This run uses the IHP SG13G2 PDK with a modified .lib file. The gates' delay, capacitance and power values were changed, so the results differ from those of the original IHP SG13G2. The other PDK files (.lef, .gds, wire RC) are unchanged.

$ cat config.mk
export PLATFORM = ihp-sg13g2
export DESIGN_NAME = mem_bus_ctrl
export DESIGN_NICKNAME = d
export VERILOG_FILES = /design/src/rtl/mem_bus_pkg.sv /design/src/rtl/mem_beat_counter.sv /design/src/rtl/mem_bus_ctrl.sv
export SDC_FILE = /design/constraint.sdc
export NUM_CORES = 1
export LEC_CHECK = 0
export BUFFER_PORTS_ARGS = -buffer_cell sg13g2_buf_2
export CORE_ASPECT_RATIO = 0.6
export CORE_MARGIN = 20
export CORE_UTILIZATION = 47
export CTS_BUF_LIST = sg13g2_buf_4
export DETAILED_ROUTE_END_ITERATION = 8
export GPL_TIMING_DRIVEN = 0
export LIB_FILES = /design/modified/sg13g2_stdcell_typ_1p20V_25C.lib
export PLACE_DENSITY = 0.88
export SYNTH_ARGS = -nofsm -noshare
export SYNTH_HDL_FRONTEND = slang
export SYNTH_SLANG_ARGS = --single-unit
$ cat constraint.sdc
create_clock -name clk -period 1.75 [get_ports clk]
set_clock_uncertainty 0.2 [all_clocks]
set_input_delay 0.175 -clock clk [delete_from_list [all_inputs] [get_ports clk]]
set_output_delay 0.175 -clock clk [all_outputs]
set_load 0.03 [all_outputs]
$ cat src/rtl/mem_bus_pkg.sv
// Shared types and constants for the cache-line memory bus controller.
package mem_bus_pkg;

    typedef enum logic [2:0] {IDLE, REQ, READ, WRITE, DONE} state_t;

    typedef enum logic {IC, DC} owner_t;

    localparam int BEATS_DEFAULT  = 8;
    localparam int DATA_W_DEFAULT = 64;
    localparam int TIMEOUT_CYCLES = 1024;

    // Number of byte-offset bits inside one cache line.
    function automatic int line_ofs_w(input int beats, input int data_w);
        return $clog2(beats * data_w / 8);
    endfunction

    localparam int LINE_OFS_W = line_ofs_w(BEATS_DEFAULT, DATA_W_DEFAULT);

endpackage

$ cat src/rtl/mem_beat_counter.sv
// Beat counter for one cache line: advances on inc, wraps after BEATS beats,
// flags the final beat with last.
module mem_beat_counter #(
    parameter int BEATS = 8,
    parameter int CNT_W = (BEATS > 1) ? $clog2(BEATS) : 1
) (
    input  logic clk,
    input  logic reset,
    input  logic inc,
    input  logic clr,
    output logic last
);

    logic [CNT_W-1:0] count_reg;

    always_ff @(posedge clk) begin
        if (reset || clr) begin
            count_reg <= '0;
        end else if (inc) begin
            count_reg <= last ? '0 : count_reg + 1'b1;
        end
    end

    assign last = (count_reg == CNT_W'(BEATS - 1));

endmodule

$ cat src/rtl/mem_bus_ctrl.sv
// Moves one cache line between the owning cache (I or D) and memory.
// Optional request timeout and line_err port: define MEM_BUS_CTRL_TIMEOUT_EN.
module mem_bus_ctrl
    import mem_bus_pkg::*;
#(
    parameter int ADDR_W = 64,
    parameter int DATA_W = 64,
    parameter int BEATS  = BEATS_DEFAULT
) (
    input  logic              clk,
    input  logic              reset,
    input  logic              bus_grant1,
    input  logic              bus_grant2,
    input  logic [ADDR_W-1:0] ic_addr,
    input  logic [ADDR_W-1:0] dc_addr,
    input  logic              dc_write,
    input  logic [DATA_W-1:0] dc_wdata,
    output logic [DATA_W-1:0] line_rdata,
    output logic              line_rvalid,
    output logic              wr_beat_ack,
    output logic              line_done,
`ifdef MEM_BUS_CTRL_TIMEOUT_EN
    output logic              line_err,
`endif
    output logic              bus_req,
    output logic [ADDR_W-1:0] bus_reqaddr,
    output logic              bus_reqwrite,
    input  logic              bus_reqack,
    output logic [DATA_W-1:0] bus_wdata,
    input  logic [DATA_W-1:0] bus_rdata,
    input  logic              bus_respcyc,
    output logic              bus_respack
);

    localparam int OFS_W = line_ofs_w(BEATS, DATA_W);

    state_t            state_reg, state_next;
    owner_t            owner_reg;
    logic [ADDR_W-1:0] addr_reg;
    logic              write_reg;
    logic [DATA_W-1:0] rdata_reg;
    logic              rvalid_reg;
    logic              done_reg;

    logic [ADDR_W-1:0] line_mask;
    logic              load;
    logic              beat_inc;
    logic              beat_last;
    logic              owner_grant;
    logic              timeout_hit;

    generate
        for (genvar gi = 0; gi < ADDR_W; gi++) begin : g_mask
            assign line_mask[gi] = (gi >= OFS_W);
        end
    endgenerate

    assign owner_grant = (owner_reg == DC) ? bus_grant2 : bus_grant1;

    mem_beat_counter #(
        .BEATS (BEATS)
    ) u_beat_counter (
        .clk   (clk),
        .reset (reset),
        .inc   (beat_inc),
        .clr   (state_reg == IDLE),
        .last  (beat_last)
    );

`ifdef MEM_BUS_CTRL_TIMEOUT_EN
    localparam int TO_W = $clog2(TIMEOUT_CYCLES);

    logic [TO_W-1:0] to_cnt_reg;
    logic            err_reg;

    // Counts consecutive unacknowledged REQ cycles; fires on the last one.
    assign timeout_hit = (state_reg == REQ) && !bus_reqack
                         && (to_cnt_reg == TO_W'(TIMEOUT_CYCLES - 1));

    always_ff @(posedge clk) begin
        if (reset) begin
            to_cnt_reg <= '0;
            err_reg    <= 1'b0;
        end else begin
            to_cnt_reg <= ((state_reg == REQ) && !bus_reqack) ? to_cnt_reg + 1'b1 : '0;
            err_reg    <= timeout_hit;
        end
    end

    assign line_err = err_reg;
`else
    assign timeout_hit = 1'b0;
`endif

    always_comb begin
        state_next = state_reg;
        load       = 1'b0;
        beat_inc   = 1'b0;
        case (state_reg)
            IDLE: begin
                if (bus_grant1 || bus_grant2) begin
                    load       = 1'b1;
                    state_next = REQ;
                end
            end
            REQ: begin
                if (bus_reqack) begin
                    state_next = write_reg ? WRITE : READ;
                end else if (timeout_hit) begin
                    state_next = DONE;
                end
            end
            READ: begin
                beat_inc = bus_respcyc;
                if (bus_respcyc && beat_last) begin
                    state_next = DONE;
                end
            end
            WRITE: begin
                beat_inc = 1'b1;
                if (beat_last) begin
                    state_next = DONE;
                end
            end
            DONE: begin
                // Hold here while the owner keeps its grant so it cannot re-request.
                if (!owner_grant) begin
                    state_next = IDLE;
                end
            end
            default: state_next = IDLE;
        endcase
    end

    always_ff @(posedge clk) begin
        if (reset) begin
            state_reg  <= IDLE;
            owner_reg  <= IC;
            addr_reg   <= '0;
            write_reg  <= 1'b0;
            rdata_reg  <= '0;
            rvalid_reg <= 1'b0;
            done_reg   <= 1'b0;
        end else begin
            state_reg <= state_next;
            if (load) begin
                owner_reg <= bus_grant2 ? DC : IC;
                addr_reg  <= (bus_grant2 ? dc_addr : ic_addr) & line_mask;
                write_reg <= bus_grant2 & dc_write;
            end
            rvalid_reg <= (state_reg == READ) && bus_respcyc;
            if ((state_reg == READ) && bus_respcyc) begin
                rdata_reg <= bus_rdata;
            end
            done_reg <= (state_reg != DONE) && (state_next == DONE);
        end
    end

    assign bus_req      = (state_reg == REQ);
    assign bus_reqaddr  = bus_req ? addr_reg : '0;
    assign bus_reqwrite = bus_req & write_reg;
    assign bus_respack  = (state_reg == READ) & bus_respcyc;
    assign wr_beat_ack  = (state_reg == WRITE);
    assign bus_wdata    = wr_beat_ack ? dc_wdata : '0;
    assign line_rdata   = rdata_reg;
    assign line_rvalid  = rvalid_reg;
    assign line_done    = done_reg;

endmodule

$ cat ihp-sg13g2_excerpts/config.mk
# From ihp-sg13g2/config.mk (excerpt)
# A value set with ?= is a default, which the design's own settings replace.
export DONT_USE_CELLS += \
sg13g2_lgcp_1 \
sg13g2_sighold \
sg13g2_slgcp_1 \
sg13g2_dfrbp_2
export IO_PLACER_V ?= Metal2
export IO_PLACER_H ?= Metal3
export CORE_MARGIN ?= 17.5
export PLACE_DENSITY ?= 0.65
export MIN_ROUTING_LAYER    ?= Metal2
export MAX_ROUTING_LAYER    ?= Metal5
$ cat ihp-sg13g2_excerpts/tech.lef
# From ihp-sg13g2/lef/sg13g2_tech.lef (excerpt)
LAYER Metal1
  TYPE ROUTING ;
  DIRECTION HORIZONTAL ;
  PITCH 0.42 ;
  WIDTH 0.16 ;
END Metal1
LAYER Metal2
  TYPE ROUTING ;
  DIRECTION VERTICAL ;
  PITCH 0.48 ;
  WIDTH 0.20 ;
END Metal2
LAYER Metal3
  TYPE ROUTING ;
  DIRECTION HORIZONTAL ;
  PITCH 0.42 ;
  WIDTH 0.20 ;
END Metal3
LAYER Metal4
  TYPE ROUTING ;
  DIRECTION VERTICAL ;
  PITCH 0.48 ;
  WIDTH 0.20 ;
END Metal4
LAYER Metal5
  TYPE ROUTING ;
  DIRECTION HORIZONTAL ;
  PITCH 0.42 ;
  WIDTH 0.20 ;
END Metal5
# From ihp-sg13g2/lef/sg13g2_stdcell.lef (excerpt)
SITE CoreSite
  CLASS CORE ;
  SIZE 0.48 BY 3.78 ;
END CoreSite
$ cat ihp-sg13g2_excerpts/setRC.tcl
# From ihp-sg13g2/setRC.tcl (excerpt)
# Resistance in kohm and capacitance in pF, per um of wire. Final timing uses extracted values instead.
set_layer_rc -layer Metal2 -resistance 2.53519E-03 -capacitance 1.69121E-04
set_layer_rc -layer Metal3 -resistance 1.54329E-03 -capacitance 1.82832E-04
set_layer_rc -layer Metal4 -resistance 6.31424E-04 -capacitance 1.66454E-04
set_layer_rc -layer Metal5 -resistance 6.84051E-04 -capacitance 8.57431E-05
set_wire_rc -signal -resistance 2.07259E-03 -capacitance 1.73072E-04
set_wire_rc -clock -resistance 2.48603E-03 -capacitance 1.44812E-04
$ cat ihp-sg13g2_excerpts/modified/cells.lib
/* modified .lib (not the original values) */
/* An excerpt, not the whole library; the values are the modified ones that the flow read. It holds,
   for a selection of cell families, the type with the most total area after synthesis of the first
   run. It also covers part of the worst setup path after synthesis of the first run. Delay tables
   are given for some arcs of that path, cut to the rows and columns near its slews and loads.
   Further tables are examples, with their first few index points only. Other cells, attributes and
   tables are omitted. */
/* /design/modified/sg13g2_stdcell_typ_1p20V_25C.lib (modified) */
library (sg13g2_stdcell_typ_1p20V_25C) {
  delay_model : table_lookup;
  capacitive_load_unit (1,pf);
  leakage_power_unit : "1pW";
  time_unit : "1ns";
  voltage_unit : "1V";
  input_threshold_pct_fall : 50;
  input_threshold_pct_rise : 50;
  nom_voltage : 1.2;
  output_threshold_pct_fall : 50;
  output_threshold_pct_rise : 50;
  slew_lower_threshold_pct_fall : 20;
  slew_lower_threshold_pct_rise : 20;
  slew_upper_threshold_pct_fall : 80;
  slew_upper_threshold_pct_rise : 80;
  power_lut_template (POWER_7x7ds1) {
    variable_1 : input_transition_time;
    variable_2 : total_output_net_capacitance;
  }
  lu_table_template (TIMING_DELAY_7x7ds1) {
    variable_1 : input_net_transition;
    variable_2 : total_output_net_capacitance;
  }
  power_lut_template (passive_POWER_7x1ds1) {
    variable_1 : input_transition_time;
  }
  cell (sg13g2_a21oi_1) {
    area : 9.072;
    cell_leakage_power : 148.82;
    pin (Y) {
      direction : "output";
      function : "!((A1*A2)+B1)";
      timing () {
        related_pin : "A1";
        timing_sense : negative_unate;
        timing_type : combinational;
        cell_rise (TIMING_DELAY_7x7ds1) {
          index_1 ("0.0186, 0.0966, 0.174");
          index_2 ("0.001, 0.0234");
          values ( \
            "0.0431574, 0.164407", \
            "0.066836, 0.194269", \
            "0.0797977, 0.219376" \
          );
        }
      }
    }
    pin (A1) {
      direction : "input";
      capacitance : 0.0039181;
    }
    pin (A2) {
      direction : "input";
      capacitance : 0.00396434;
    }
    pin (B1) {
      direction : "input";
      capacitance : 0.00374178;
    }
  }
  cell (sg13g2_and2_1) {
    area : 9.072;
    cell_leakage_power : 174.765;
    pin (X) {
      direction : "output";
      function : "(A*B)";
      timing () {
        related_pin : "B";
        timing_sense : positive_unate;
        timing_type : combinational;
        cell_rise (TIMING_DELAY_7x7ds1) {
          index_1 ("0.174, 0.3294, 0.6408");
          index_2 ("0.0234, 0.039, 0.0648");
          values ( \
            "0.205311, 0.251637, 0.327719", \
            "0.240215, 0.286458, 0.362496", \
            "0.292545, 0.338293, 0.414245" \
          );
        }
      }
      internal_power () {
        related_pin : "B";
        rise_power (POWER_7x7ds1) {
          index_1 ("0.0186, 0.0966");
          index_2 ("0.001, 0.0234");
          values ( \
            "0.0107275, 0.01128", \
            "0.010389, 0.0108836" \
          );
        }
      }
    }
    pin (A) {
      direction : "input";
      capacitance : 0.00330533;
    }
    pin (B) {
      direction : "input";
      capacitance : 0.00329696;
    }
  }
  cell (sg13g2_buf_1) {
    area : 7.2576;
    pin (X) {
      direction : "output";
      function : "A";
      timing () {
        related_pin : "A";
        timing_sense : positive_unate;
        timing_type : combinational;
        cell_rise (TIMING_DELAY_7x7ds1) {
          index_1 ("0.0186, 0.0966, 0.174");
          index_2 ("0.0234, 0.039, 0.0648");
          values ( \
            "0.152216, 0.209736, 0.304681", \
            "0.196981, 0.254595, 0.349391", \
            "0.225428, 0.282933, 0.377888" \
          );
        }
      }
    }
    pin (A) {
      direction : "input";
      capacitance : 0.0027387;
    }
  }
  cell (sg13g2_buf_8) {
    area : 23.5872;
    cell_leakage_power : 900.497;
    pin (X) {
      direction : "output";
      function : "A";
      timing () {
        related_pin : "A";
        timing_sense : positive_unate;
        timing_type : combinational;
        cell_fall (TIMING_DELAY_7x7ds1) {
          index_1 ("0.0186, 0.0966");
          index_2 ("0.001, 0.1872");
          values ( \
            "0.0832139, 0.169731", \
            "0.132261, 0.220375" \
          );
        }
      }
    }
    pin (A) {
      direction : "input";
      capacitance : 0.0103646;
    }
  }
  cell (sg13g2_dfrbpq_1) {
    area : 48.9888;
    cell_leakage_power : 913.824;
    pin (Q) {
      direction : "output";
      function : "IQ";
      timing () {
        related_pin : "CLK";
        timing_sense : non_unate;
        timing_type : rising_edge;
        cell_fall (TIMING_DELAY_7x7ds1) {
          index_1 ("0.0186, 0.0966");
          index_2 ("0.001, 0.0234");
          values ( \
            "0.151199, 0.204936", \
            "0.188056, 0.241916" \
          );
        }
      }
    }
    pin (CLK) {
      direction : "input";
      capacitance : 0.00268659;
      internal_power () {
        rise_power (passive_POWER_7x1ds1) {
          index_1 ("0.0186, 0.0966, 0.174");
          values ( \
            "0.0141399, 0.0136454, 0.0136792" \
          );
        }
      }
    }
    pin (D) {
      direction : "input";
      capacitance : 0.00137703;
    }
    pin (RESET_B) {
      direction : "input";
      capacitance : 0.00493406;
    }
    ff (IQ,IQN) {
      clear : "RESET_B'";
      clocked_on : "CLK";
      next_state : "D";
    }
  }
  cell (sg13g2_inv_1) {
    area : 5.4432;
    cell_leakage_power : 93.8748;
    pin (Y) {
      direction : "output";
      function : "!(A)";
      timing () {
        related_pin : "A";
        timing_sense : negative_unate;
        timing_type : combinational;
        cell_rise (TIMING_DELAY_7x7ds1) {
          index_1 ("0.0186, 0.0966");
          index_2 ("0.001, 0.0234, 0.039");
          values ( \
            "0.0168631, 0.0696155, 0.105072", \
            "0.0326634, 0.104451, 0.14132" \
          );
        }
      }
    }
    pin (A) {
      direction : "input";
      capacitance : 0.0029248;
    }
  }
  cell (sg13g2_mux2_1) {
    area : 18.144;
    cell_leakage_power : 295.607;
    pin (X) {
      direction : "output";
      function : "(!S*A0)+(S*A1)";
      timing () {
        related_pin : "A0";
        timing_sense : positive_unate;
        timing_type : combinational;
        cell_rise (TIMING_DELAY_7x7ds1) {
          index_1 ("0.0186, 0.0966");
          index_2 ("0.001, 0.0234, 0.039");
          values ( \
            "0.1112, 0.2106, 0.27308", \
            "0.161187, 0.261055, 0.32367" \
          );
        }
      }
    }
    pin (A0) {
      direction : "input";
      capacitance : 0.00286397;
    }
    pin (A1) {
      direction : "input";
      capacitance : 0.00297115;
    }
    pin (S) {
      direction : "input";
      capacitance : 0.00520182;
    }
  }
  cell (sg13g2_nand2_1) {
    area : 7.2576;
    cell_leakage_power : 185.24;
    pin (Y) {
      direction : "output";
      function : "!(A*B)";
      internal_power () {
        related_pin : "B";
        rise_power (POWER_7x7ds1) {
          index_1 ("0.0186, 0.0966");
          index_2 ("0.001, 0.0234, 0.039");
          values ( \
            "0.00174552, 0.00187754, 0.00185545", \
            "0.00160901, 0.00175573, 0.00176038" \
          );
        }
      }
    }
    pin (A) {
      direction : "input";
      capacitance : 0.00386715;
    }
    pin (B) {
      direction : "input";
      capacitance : 0.00399068;
    }
  }
  cell (sg13g2_nand2b_1) {
    area : 9.072;
    pin (Y) {
      direction : "output";
      function : "!(!A_N*B)";
      timing () {
        related_pin : "A_N";
        timing_sense : positive_unate;
        timing_type : combinational;
        cell_fall (TIMING_DELAY_7x7ds1) {
          index_1 ("0.0186, 0.0966, 0.174");
          index_2 ("0.001, 0.0234");
          values ( \
            "0.0726743, 0.184076", \
            "0.110035, 0.222125", \
            "0.133214, 0.245649" \
          );
        }
      }
    }
    pin (A_N) {
      direction : "input";
      capacitance : 0.00300452;
    }
    pin (B) {
      direction : "input";
      capacitance : 0.004054;
    }
  }
  cell (sg13g2_nor2_1) {
    area : 7.2576;
    cell_leakage_power : 116.093;
    pin (Y) {
      direction : "output";
      function : "!(A+B)";
      timing () {
        related_pin : "B";
        timing_sense : negative_unate;
        timing_type : combinational;
        cell_rise (TIMING_DELAY_7x7ds1) {
          index_1 ("0.0186, 0.0966");
          index_2 ("0.001, 0.0234, 0.039");
          values ( \
            "0.0336715, 0.15949, 0.245078", \
            "0.0554024, 0.193029, 0.278712" \
          );
        }
      }
    }
    pin (A) {
      direction : "input";
      capacitance : 0.0040137;
    }
    pin (B) {
      direction : "input";
      capacitance : 0.00385316;
    }
  }
  cell (sg13g2_or2_1) {
    area : 9.072;
    cell_leakage_power : 214.854;
    pin (X) {
      direction : "output";
      function : "(A+B)";
      timing () {
        related_pin : "A";
        timing_sense : positive_unate;
        timing_type : combinational;
        cell_rise (TIMING_DELAY_7x7ds1) {
          index_1 ("0.0186, 0.0966, 0.174");
          index_2 ("0.001, 0.0234");
          values ( \
            "0.0772224, 0.167607", \
            "0.128137, 0.219238", \
            "0.160971, 0.253264" \
          );
        }
      }
    }
    pin (A) {
      direction : "input";
      capacitance : 0.00328344;
    }
    pin (B) {
      direction : "input";
      capacitance : 0.00305517;
    }
  }
  cell (sg13g2_tiehi) {
    area : 7.2576;
    cell_leakage_power : 74.3246;
    pin (L_HI) {
      direction : "output";
      function : "1";
    }
  }
  cell (sg13g2_xor2_1) {
    area : 14.5152;
    cell_leakage_power : 312.341;
    pin (X) {
      direction : "output";
      function : "(A^B)";
      timing () {
        related_pin : "A";
        timing_sense : non_unate;
        timing_type : combinational;
        cell_rise (TIMING_DELAY_7x7ds1) {
          index_1 ("0.0186, 0.0966, 0.174");
          index_2 ("0.001, 0.0234, 0.039");
          values ( \
            "0.062837, 0.204014, 0.300705", \
            "0.0934534, 0.239431, 0.336437", \
            "0.11219, 0.269244, 0.367062" \
          );
        }
      }
    }
    pin (A) {
      direction : "input";
      capacitance : 0.00792847;
    }
    pin (B) {
      direction : "input";
      capacitance : 0.00708714;
    }
  }
}
(results with the modified .lib)
Use of the excerpt's cells after synthesis of the first run:

Cells by type
* dfrbpq_1: number 132, total area 6466.5 µm²
* and2_1: number 123, total area 1115.9 µm²
* nand2_1: number 130, total area 943.5 µm²
* nor2_1: number 103, total area 747.5 µm²
* mux2_1: number 39, total area 707.6 µm²
* a21oi_1: number 68, total area 616.9 µm²
* buf_8: number 17, total area 401.0 µm²
* buf_1: number 28, total area 203.2 µm²
* xor2_1: number 2, total area 29.0 µm²
* nand2b_1: number 3, total area 27.2 µm²
* inv_1: number 3, total area 16.3 µm²
* or2_1: number 1, total area 9.1 µm²
* tiehi: number 1, total area 7.3 µm²
* other types (15): number 145, total area 1975.8 µm²
* total: number 795, total area 13266.8 µm²

Worst setup path after synthesis of the first run, arc by arc:

No wires, ideal clock.

* path kind: register -> output
* launch clock arrival: 0.0000 ns

Arcs
* dfrbpq_1: arc CLK->Q, edge in and out rise->fall, input slew 0.0000 ns, load capacitance 0.0102 pF, cell delay 0.1644 ns
* buf_8: arc A->X, edge in and out fall->fall, input slew 0.0400 ns, load capacitance 0.0297 pF, cell delay 0.1101 ns
* nand2b_1: arc A_N->Y, edge in and out fall->fall, input slew 0.0361 ns, load capacitance 0.0078 pF, cell delay 0.1150 ns
* nor2_1: arc B->Y, edge in and out fall->rise, input slew 0.0783 ns, load capacitance 0.0088 pF, cell delay 0.0971 ns
* buf_1: arc A->X, edge in and out rise->rise, input slew 0.0938 ns, load capacitance 0.0603 pF, cell delay 0.3312 ns
* and2_1: arc B->X, edge in and out rise->rise, input slew 0.3335 ns, load capacitance 0.0300 pF, cell delay 0.2605 ns

* data arrival time: 1.0783 ns
* required time: 1.3750 ns
* slack: 0.2967 ns

(results with the modified .lib)
==> impl_metrics.py, run 1 <==
metrics = {
    "synth": {
        "synth_top_area_frac": 0.487,
        "synth_area_um2": 13300,
        "ys_warn_count": 1,
        "synth_flop_cell": "dfrbpq_1",
        "yosysMostFrequentCell": "dfrbpq_1",
        "netlist_top_cells_count": "dfrbpq_1, nand2_1, and2_1",
        "synth_seq_area_share": 0.487,
        "ys_ff_latch": 132,
        "synth_cell_types": 28,
        "synth_area_leaders": "dfrbpq_1, and2_1, nand2_1",
        "synth_cells": 795,
        "syn_area_per_cell_um2": 16.7,
        "synth_top_cell_by_area": "dfrbpq_1",
    },
    "floorplan": {
        "start_util": 0.491,
        "die_h_um": 170,
        "io_pins": 461,
        "num_rows": 33,
        "die-width_um": 257,
    },
    "outcome": {
        "lastStage": "global routing",
        "status": "aborted with a tool error",
        "error_line": "[ERROR DPL-0033] detailed placement checks failed during check placement.",
    },
    "cts": {
        "cts_max_level": 5,
        "clockBufferDepth": 3,
        "cts.sinks": 132,
        "root_buffer": "buf_4",
        "cts_made_buffers": 49,
    },
    "global_routing": {
        "antenna_found_initial": 0,
        "grt_max_degree": 17,
    },
    "placed_design": {
        "place_ws_ps": -720,
        "dpl.cell_count": 1430,
        "place_area_um2": 18700,
        "io_buffers": 440,
        "routabilityCongestion": 0.686,
        "hpwl_um": 37200,
    },
    "sta": {
        "crit_endpoint": "bus_wdata[26]",
        "worst_endpoint_kind": "output port",
    },
}
repair_timing:
action | in CTS
setup endpoints to repair | 238
pin swaps | 60
resized for setup | 370
endpoints found under the hold margin | 131
hold buffers | 187
setup buffers | 34
metrics by stage:
| stage | hold slack [ps] | utilization |
|---|---|---|
| CTS | 72.2 | 0.942 |
| detailed placement | 98.9 | 0.692 |
| global placement | 92.8 | 0.676 |
| floorplan | 84.9 | - |
cells by family after synthesis:
family | after synthesis | synth area share
AOI/OAI and AO/OA | 70 | 0.0481
buffers and inverters | 75 | 0.0827
other | 2 | 0.00109
xor gates and xnor gates | 3 | 0.00328
muxes | 59 | 0.0834
DFF | 132 | 0.487
and+or+nand+nor | 454 | 0.294
==> run 2, diff against run 1 <==
--- a/config.mk
+++ b/config.mk
@@ -6,14 +6,12 @@
 export NUM_CORES = 1
 export LEC_CHECK = 0
 export BUFFER_PORTS_ARGS = -buffer_cell sg13g2_buf_2
-export CORE_ASPECT_RATIO = 0.6
 export CORE_MARGIN = 20
-export CORE_UTILIZATION = 47
-export CTS_BUF_LIST = sg13g2_buf_4
+export CORE_UTILIZATION = 38
 export DETAILED_ROUTE_END_ITERATION = 8
 export GPL_TIMING_DRIVEN = 0
 export LIB_FILES = /design/modified/sg13g2_stdcell_typ_1p20V_25C.lib
-export PLACE_DENSITY = 0.88
+export PLACE_DENSITY_LB_ADDON = 0.15
 export SYNTH_ARGS = -nofsm -noshare
 export SYNTH_HDL_FRONTEND = slang
 export SYNTH_SLANG_ARGS = --single-unit
(results with the modified .lib)
==> run 2 against run 1 <==
  * The flow now finishes, with violations (max-fanout violations, negative setup slack)
  * Synthesized area stayed put
  * Synthesized cell count unchanged
==> impl_metrics.py, run 2 <==
metrics = {
    "cts": {
        "clockBufferDepth": 3,
        "root_buffer": "buf_8",
        "cts_tree": "done",
        "cts_made_buffers": 49,
        "cts.reportedPaths.clkPinSlew_ps": 40,
        "clk_latency_ps": 550,
        "cts_max_level": 5,
        "cts.sinks": 132,
    },
    "synth": {
        "ys_warn_count": 1,
        "synth_mux_area_frac": 0.0834,
        "netlist_top_cells_count": "dfrbpq_1, nand2_1, and2_1",
        "synth_cell_types": 28,
        "synth_flop_cell": "dfrbpq_1",
        "synth-compound-area-share": 0.0481,
        "ys_ff_latch": 132,
        "yosysMostFrequentCell": "dfrbpq_1",
        "synth_comb_area_leader": "simple AND/OR/NAND/NOR gates",
        "synth_top_area_frac": 0.487,
        "synth_area_um2": 13300,
        "synth_area_leaders": "dfrbpq_1, and2_1, nand2_1",
        "synth_cells": 795,
        "syn_area_per_cell_um2": 16.7,
        "synth_xor_area_frac": 0.00328,
        "synth_top_cell_by_area": "dfrbpq_1",
        "synth_seq_area_share": 0.487,
        "synth_simple_gate_area_share": 0.294,
    },
    "detailed_routing": {
        "drc": 0,
        "wirelength_um": 54700,
        "drt_iter0_markers": 572,
        "dr_total_vias": 8922,
        "first_pass_iters": 5,
        "antenna_left": 0,
        "wire_per_inst_um": 32.1,
        "vias_per_cell": 5.24,
    },
    "cells_and_area": {
        "fin_nets": 1964,
        "final_common_cell": "buf_2",
        "fillers": 1238,
        "antennaDiodeCount": 0,
        "largest_reg_flops": 64,
        "final_cell_mix": "buf_2, buf_8, dlygate4sd3_1, tiehi, dfrbpq_1",
        "drive_above_1_share": 0.416,
        "areaGrowthSynthToFinish_pct": 102,
    },
    "global_routing": {
        "antenna_found_initial": 0,
        "grt_max_degree": 17,
        "grt_pass1_wl_um": 75100,
        "track_usage": 0.132,
        "grt_pass1_vias": 9239,
        "overflow": 0,
    },
    "sta": {
        "finalCritPeriodShare": 1.25,
        "rsz0062_at_grt": "true",
        "hold_viol": 0,
        "slew_headroom": 0.828,
        "fmax_mhz": 458,
        "slew_violations": 0,
        "worst_slack_ps": -435,
        "drv_fanout": 1,
        "worst_slew_pin_slew_ps": 432,
        "period_needed_ps": 2190,
        "setup_viol": 174,
    },
    "pwr": {
        "power.density_nw_per_um2": 505,
        "total_power_w": 0.0135,
        "leakage_nw": 1090,
        "peakVddDrop_mv": 10.3,
    },
    "setup_path": {
        "path_common_cell": "buf_8",
        "cp_slowest_stage_delay_ps": 190,
        "worstSetupEndpointType": "output port",
        "path_max_fanout": 8,
        "worstSetupStartpointType": "register",
        "cpLargestDelayFamily": "buffers and inverters",
        "crit_chain": "nand2b_2 -> buf_2 -> nor2_2 -> buf_8 -> buf_16 -> buf_8 -> buf_16 -> and2_1 -> buf_8",
        "crit_arrival_ps": 1810,
        "path_class": "register to output port",
        "critPathSlowestCell": "dfrbpq_2",
        "required_ps": 1370,
        "cp.buffers_inverters": 6,
    },
    "outcome": {
        "violations": "max-fanout violations, negative setup slack",
        "status": "finished with violations",
    },
    "floorplan": {
        "num_rows": 48,
        "die_area_um2": 51500,
        "io_pins": 461,
        "die_h_um": 227,
        "core_region_area_um2": 33800,
        "die-width_um": 227,
        "start_util": 0.393,
        "nWellTaps": 0,
    },
    "job": {
        "maxCapViolCount": 0,
    },
    "min_path": {
        "hp-class": "input pin to register",
    },
    "placed_design": {
        "hpwl_um": 36400,
        "routabilityCongestion": 0.606,
        "io_buffers": 440,
        "place_ws_ps": -550,
    },
}
run 2: cell counts after synthesis:
No cell type changed its count.
run 2: area by class of cell:
type / count / area (µm²) / share of cell area
Clock buffer: 49 / 1500 / 0.0562
Multi-Input combinational cell: 586 / 5820 / 0.218
Inverter: 3 / 23.6 / 0.000882
Sequential cell: 132 / 6470 / 0.242
Clock inverter: 4 / 21.8 / 0.000814
Timing Repair Buffer: 720 / 10400 / 0.390
Tie cell: 138 / 1000 / 0.0374
Buffer: 71 / 1470 / 0.0549
run 2: worst register-to-register path, delay by kind of cell (launching register included):
family          cells  stage delay [ps]
simple gates        3              200
buf+inv             8             1070
flops               1              200
compound gates      1              100
run 2: cell families (layout without fill, tap and decap cells):
family,count (synthesis),after routing
flip-flops,132,132
AND/OR/NAND/NOR,454,454
buffers and inverters,75,847
multiplexers,59,59
other,2,138
AO/OA/AOI/OAI,70,70
XOR/XNOR,3,3
run 2: timing repair:
action	CTS	global route
hold buffers	187	1
gates resized for setup	322	130
pin swaps	50	21
setup buffers	29	13
endpoints found under the setup margin	235	238
endpoints found under the hold margin	131	15
run 2: layer usage:
layer	up-vias	routed length (µm)	part of all wire	track usage
Metal1	4370	-	-	-
Metal4	0	2050	0.037	0.00231
Metal5	-	0	0	0
Metal2	4263	31400	0.57	0.356
Metal3	289	21200	0.39	0.190
run 2: path summary, 6_finish.rpt:
path | start | end | slack, ps | depth (start not counted)
worst max-delay path | state_reg[2] | bus_wdata[52] | -440 | 9
worst min-delay path | bus_respcyc | line_rdata[21] | 20 | 7
worst max register to register | state_reg[2] | line_rdata[24] | -140 | 12
worst min register to register | line_rdata[54] | line_rdata[54] | 110 | 2
run 2: per-stage QoR:
| step | hold WS [ps] | instance area, µm² | setup TNS (ps) | util | instances |
|---|---|---|---|---|---|
| 6_report | 19.7 | 26800 | -44090 | 0.792 | 1703 |
| 5_1_grt | 34.0 | 26800 | -61720 | 0.792 | 1703 |
| 4_1_cts | 14.3 | 26000 | -43890 | 0.769 | 1698 |
| 3_5_place_dp | 97.7 | 18700 | -44950 | 0.553 | 1430 |
| 3_3_place_gp | 93.4 | 18200 | -1410 | 0.540 | 1371 |
| 2_1_floorplan | 84.9 | 14300 | 0 | - | 931 |
run 2: report_power, final:
group          internal, W  switching (W)
combinational      0.00181       0.000997
sequential         0.00557      0.0000947
clock              0.00378        0.00126
No activity file was read; power rests on OpenSTA's default activity.
==> run 3, diff against run 2 <==
--- a/config.mk
+++ b/config.mk
@@ -11,6 +11,7 @@
 export DETAILED_ROUTE_END_ITERATION = 8
 export GPL_TIMING_DRIVEN = 0
 export LIB_FILES = /design/modified/sg13g2_stdcell_typ_1p20V_25C.lib
+export MAX_ROUTING_LAYER = Metal4
 export PLACE_DENSITY_LB_ADDON = 0.15
 export SYNTH_ARGS = -nofsm -noshare
 export SYNTH_HDL_FRONTEND = slang
(results with the modified .lib)
==> run 3 against run 2 <==
  * The run still ends with max-fanout violations, negative setup slack unresolved
  * Sequential cell count is the same
  * Sequential power hardly changed
  * Wire length is essentially flat
  * Die area unchanged
  * Setup slack lost 3.5 ps
  * Total power is essentially flat
  * Core utilization about the same
  * Count of clock-buffer cells in the layout is the same
  * Combinational power hardly changed
  * Maximum frequency shrank 0.16%
  * First-iteration DRC count decreased by 9.8%
==> impl_metrics.py, run 3 (synthesis results as in run 2) <==
metrics = {
    "floorplan": {
        "io_pins": 461,
        "die_area_um2": 51500,
        "start_util": 0.393,
        "die-width_um": 227,
        "core_region_area_um2": 33800,
        "num_rows": 48,
        "die_h_um": 227,
        "nWellTaps": 0,
    },
    "setup_path": {
        "ff2ff_setup_slack_ps": -130,
        "required_ps": 1370,
        "path_max_fanout": 8,
        "path_class": "register to output port",
        "worstSetupEndpointType": "output port",
        "worstSetupStartpointType": "register",
        "crit_arrival_ps": 1810,
    },
    "detailed_routing": {
        "wirelength_um": 54700,
        "wire_per_inst_um": 32.1,
        "drc": 0,
        "drt_iter0_markers": 516,
        "vias_per_cell": 5.27,
        "first_pass_iters": 5,
        "antenna_left": 0,
        "dr_total_vias": 8983,
    },
    "cells_and_area": {
        "final_cell_mix": "buf_2, buf_8, dlygate4sd3_1, tiehi, dfrbpq_1",
        "final_common_cell": "buf_2",
        "fillers": 1242,
        "drive_above_1_share": 0.415,
        "areaGrowthSynthToFinish_pct": 102,
        "final_core_util": 0.791,
        "antennaDiodeCount": 0,
        "stdcell_area_um2": 26700,
        "fin_nets": 1964,
        "largest_reg_flops": 64,
        "instances_no_fill": 1703,
    },
    "global_routing": {
        "grt_max_degree": 17,
        "overflow": 0,
        "track_usage": 0.183,
        "antenna_found_initial": 0,
        "grt_pass1_wl_um": 75600,
        "grt_pass1_vias": 9251,
    },
    "sta": {
        "hold_viol": 0,
        "slew_headroom": 0.830,
        "drv_fanout": 1,
        "fmax_mhz": 457,
        "fin_tns_setup_ps": -44500,
        "finalCritPeriodShare": 1.25,
        "setup_viol": 174,
        "slew_violations": 0,
        "worst_slew_pin_slew_ps": 426,
        "rsz0062_at_grt": "true",
        "worst_slack_ps": -439,
        "period_needed_ps": 2190,
    },
    "job": {
        "maxCapViolCount": 0,
    },
    "outcome": {
        "status": "finished with violations",
        "violations": "max-fanout violations, negative setup slack",
    },
    "cts": {
        "root_buffer": "buf_8",
        "cts_max_level": 5,
        "cts.reportedPaths.clkPinSlew_ps": 40,
        "cts_tree": "done",
        "cts.sinks": 132,
        "cts_made_buffers": 49,
        "clockBufferDepth": 3,
        "clk_latency_ps": 550,
    },
    "placed_design": {
        "hpwl_um": 36400,
        "place_area_um2": 18700,
        "routabilityCongestion": 0.766,
        "dpl.cell_count": 1430,
        "io_buffers": 440,
    },
    "pwr": {
        "peakVddDrop_mv": 10.3,
        "total_power_w": 0.0135,
        "leakage_nw": 1090,
        "power.density_nw_per_um2": 505,
    },
    "min_path": {
        "hp-class": "input pin to register",
    },
}
run 3: cell count changes in the layout (fill, tap and decap cells not counted):
cell	before	now
nor2_2	34	31
nor2_1	89	92
run 3: per-layer routing:
metal / global-route usage / routed length, µm / vias to the layer above
Metal4: 0.00222 / 2390 / 0
Metal2: 0.356 / 31100 / 4282
Metal3: 0.190 / 21300 / 332
Metal1: - / - / 4369
Metal5: - / 0 / -
run 3: stage by stage:
step,worst slack (ps),hold slack (ps)
2_1_floorplan,297,84.9
3_3_place_gp,-138,93.4
3_5_place_dp,-550,97.7
4_1_cts,-363,14.3
5_1_grt,-527,34.0
6_report,-439,20.7
run 3: worst max-delay path, cell delays in order (launching register included):
cell and delay (ps):
dfrbpq_2 190, nand2b_2 130, buf_2 120, nor2_2 110, buf_8 150, buf_16 110, buf_8 110, buf_16 100
and2_1 120, buf_8 130
run 3: repair_timing:
action,4_1_cts,5_1_grt
resized for setup,322,127
setup buffers,29,13
endpoints found under the setup margin,235,238
pin swaps,50,21
hold endpoints to repair,131,15
hold buffers,187,1
run 3: cell type report:
cell class                 count  area (µm²)  share of cell area
sequential                   132        6470               0.242
clock inverter                 4        21.8            0.000814
clock buffer                  49        1500              0.0562
multi-input combinational    586        5810               0.217
timing repair buffer         720       10400               0.390
tie                          138        1000              0.0374
buffer                        71        1470              0.0549
inverter                       3        23.6            0.000882
run 3: worst paths after layout:
path,to,from,depth (start not counted)
min,line_rdata[21],bus_respcyc,7
max reg2reg,line_rdata[24],state_reg[2],12
max,bus_wdata[51],state_reg[2],9
min reg2reg,line_rdata[54],line_rdata[54],2
run 3: where the power goes:
| part | internal (W) | switching [W] |
|---|---|---|
| sequential | 0.00557 | 0.0000935 |
| clock | 0.00378 | 0.00126 |
| combinational | 0.00181 | 0.000993 |
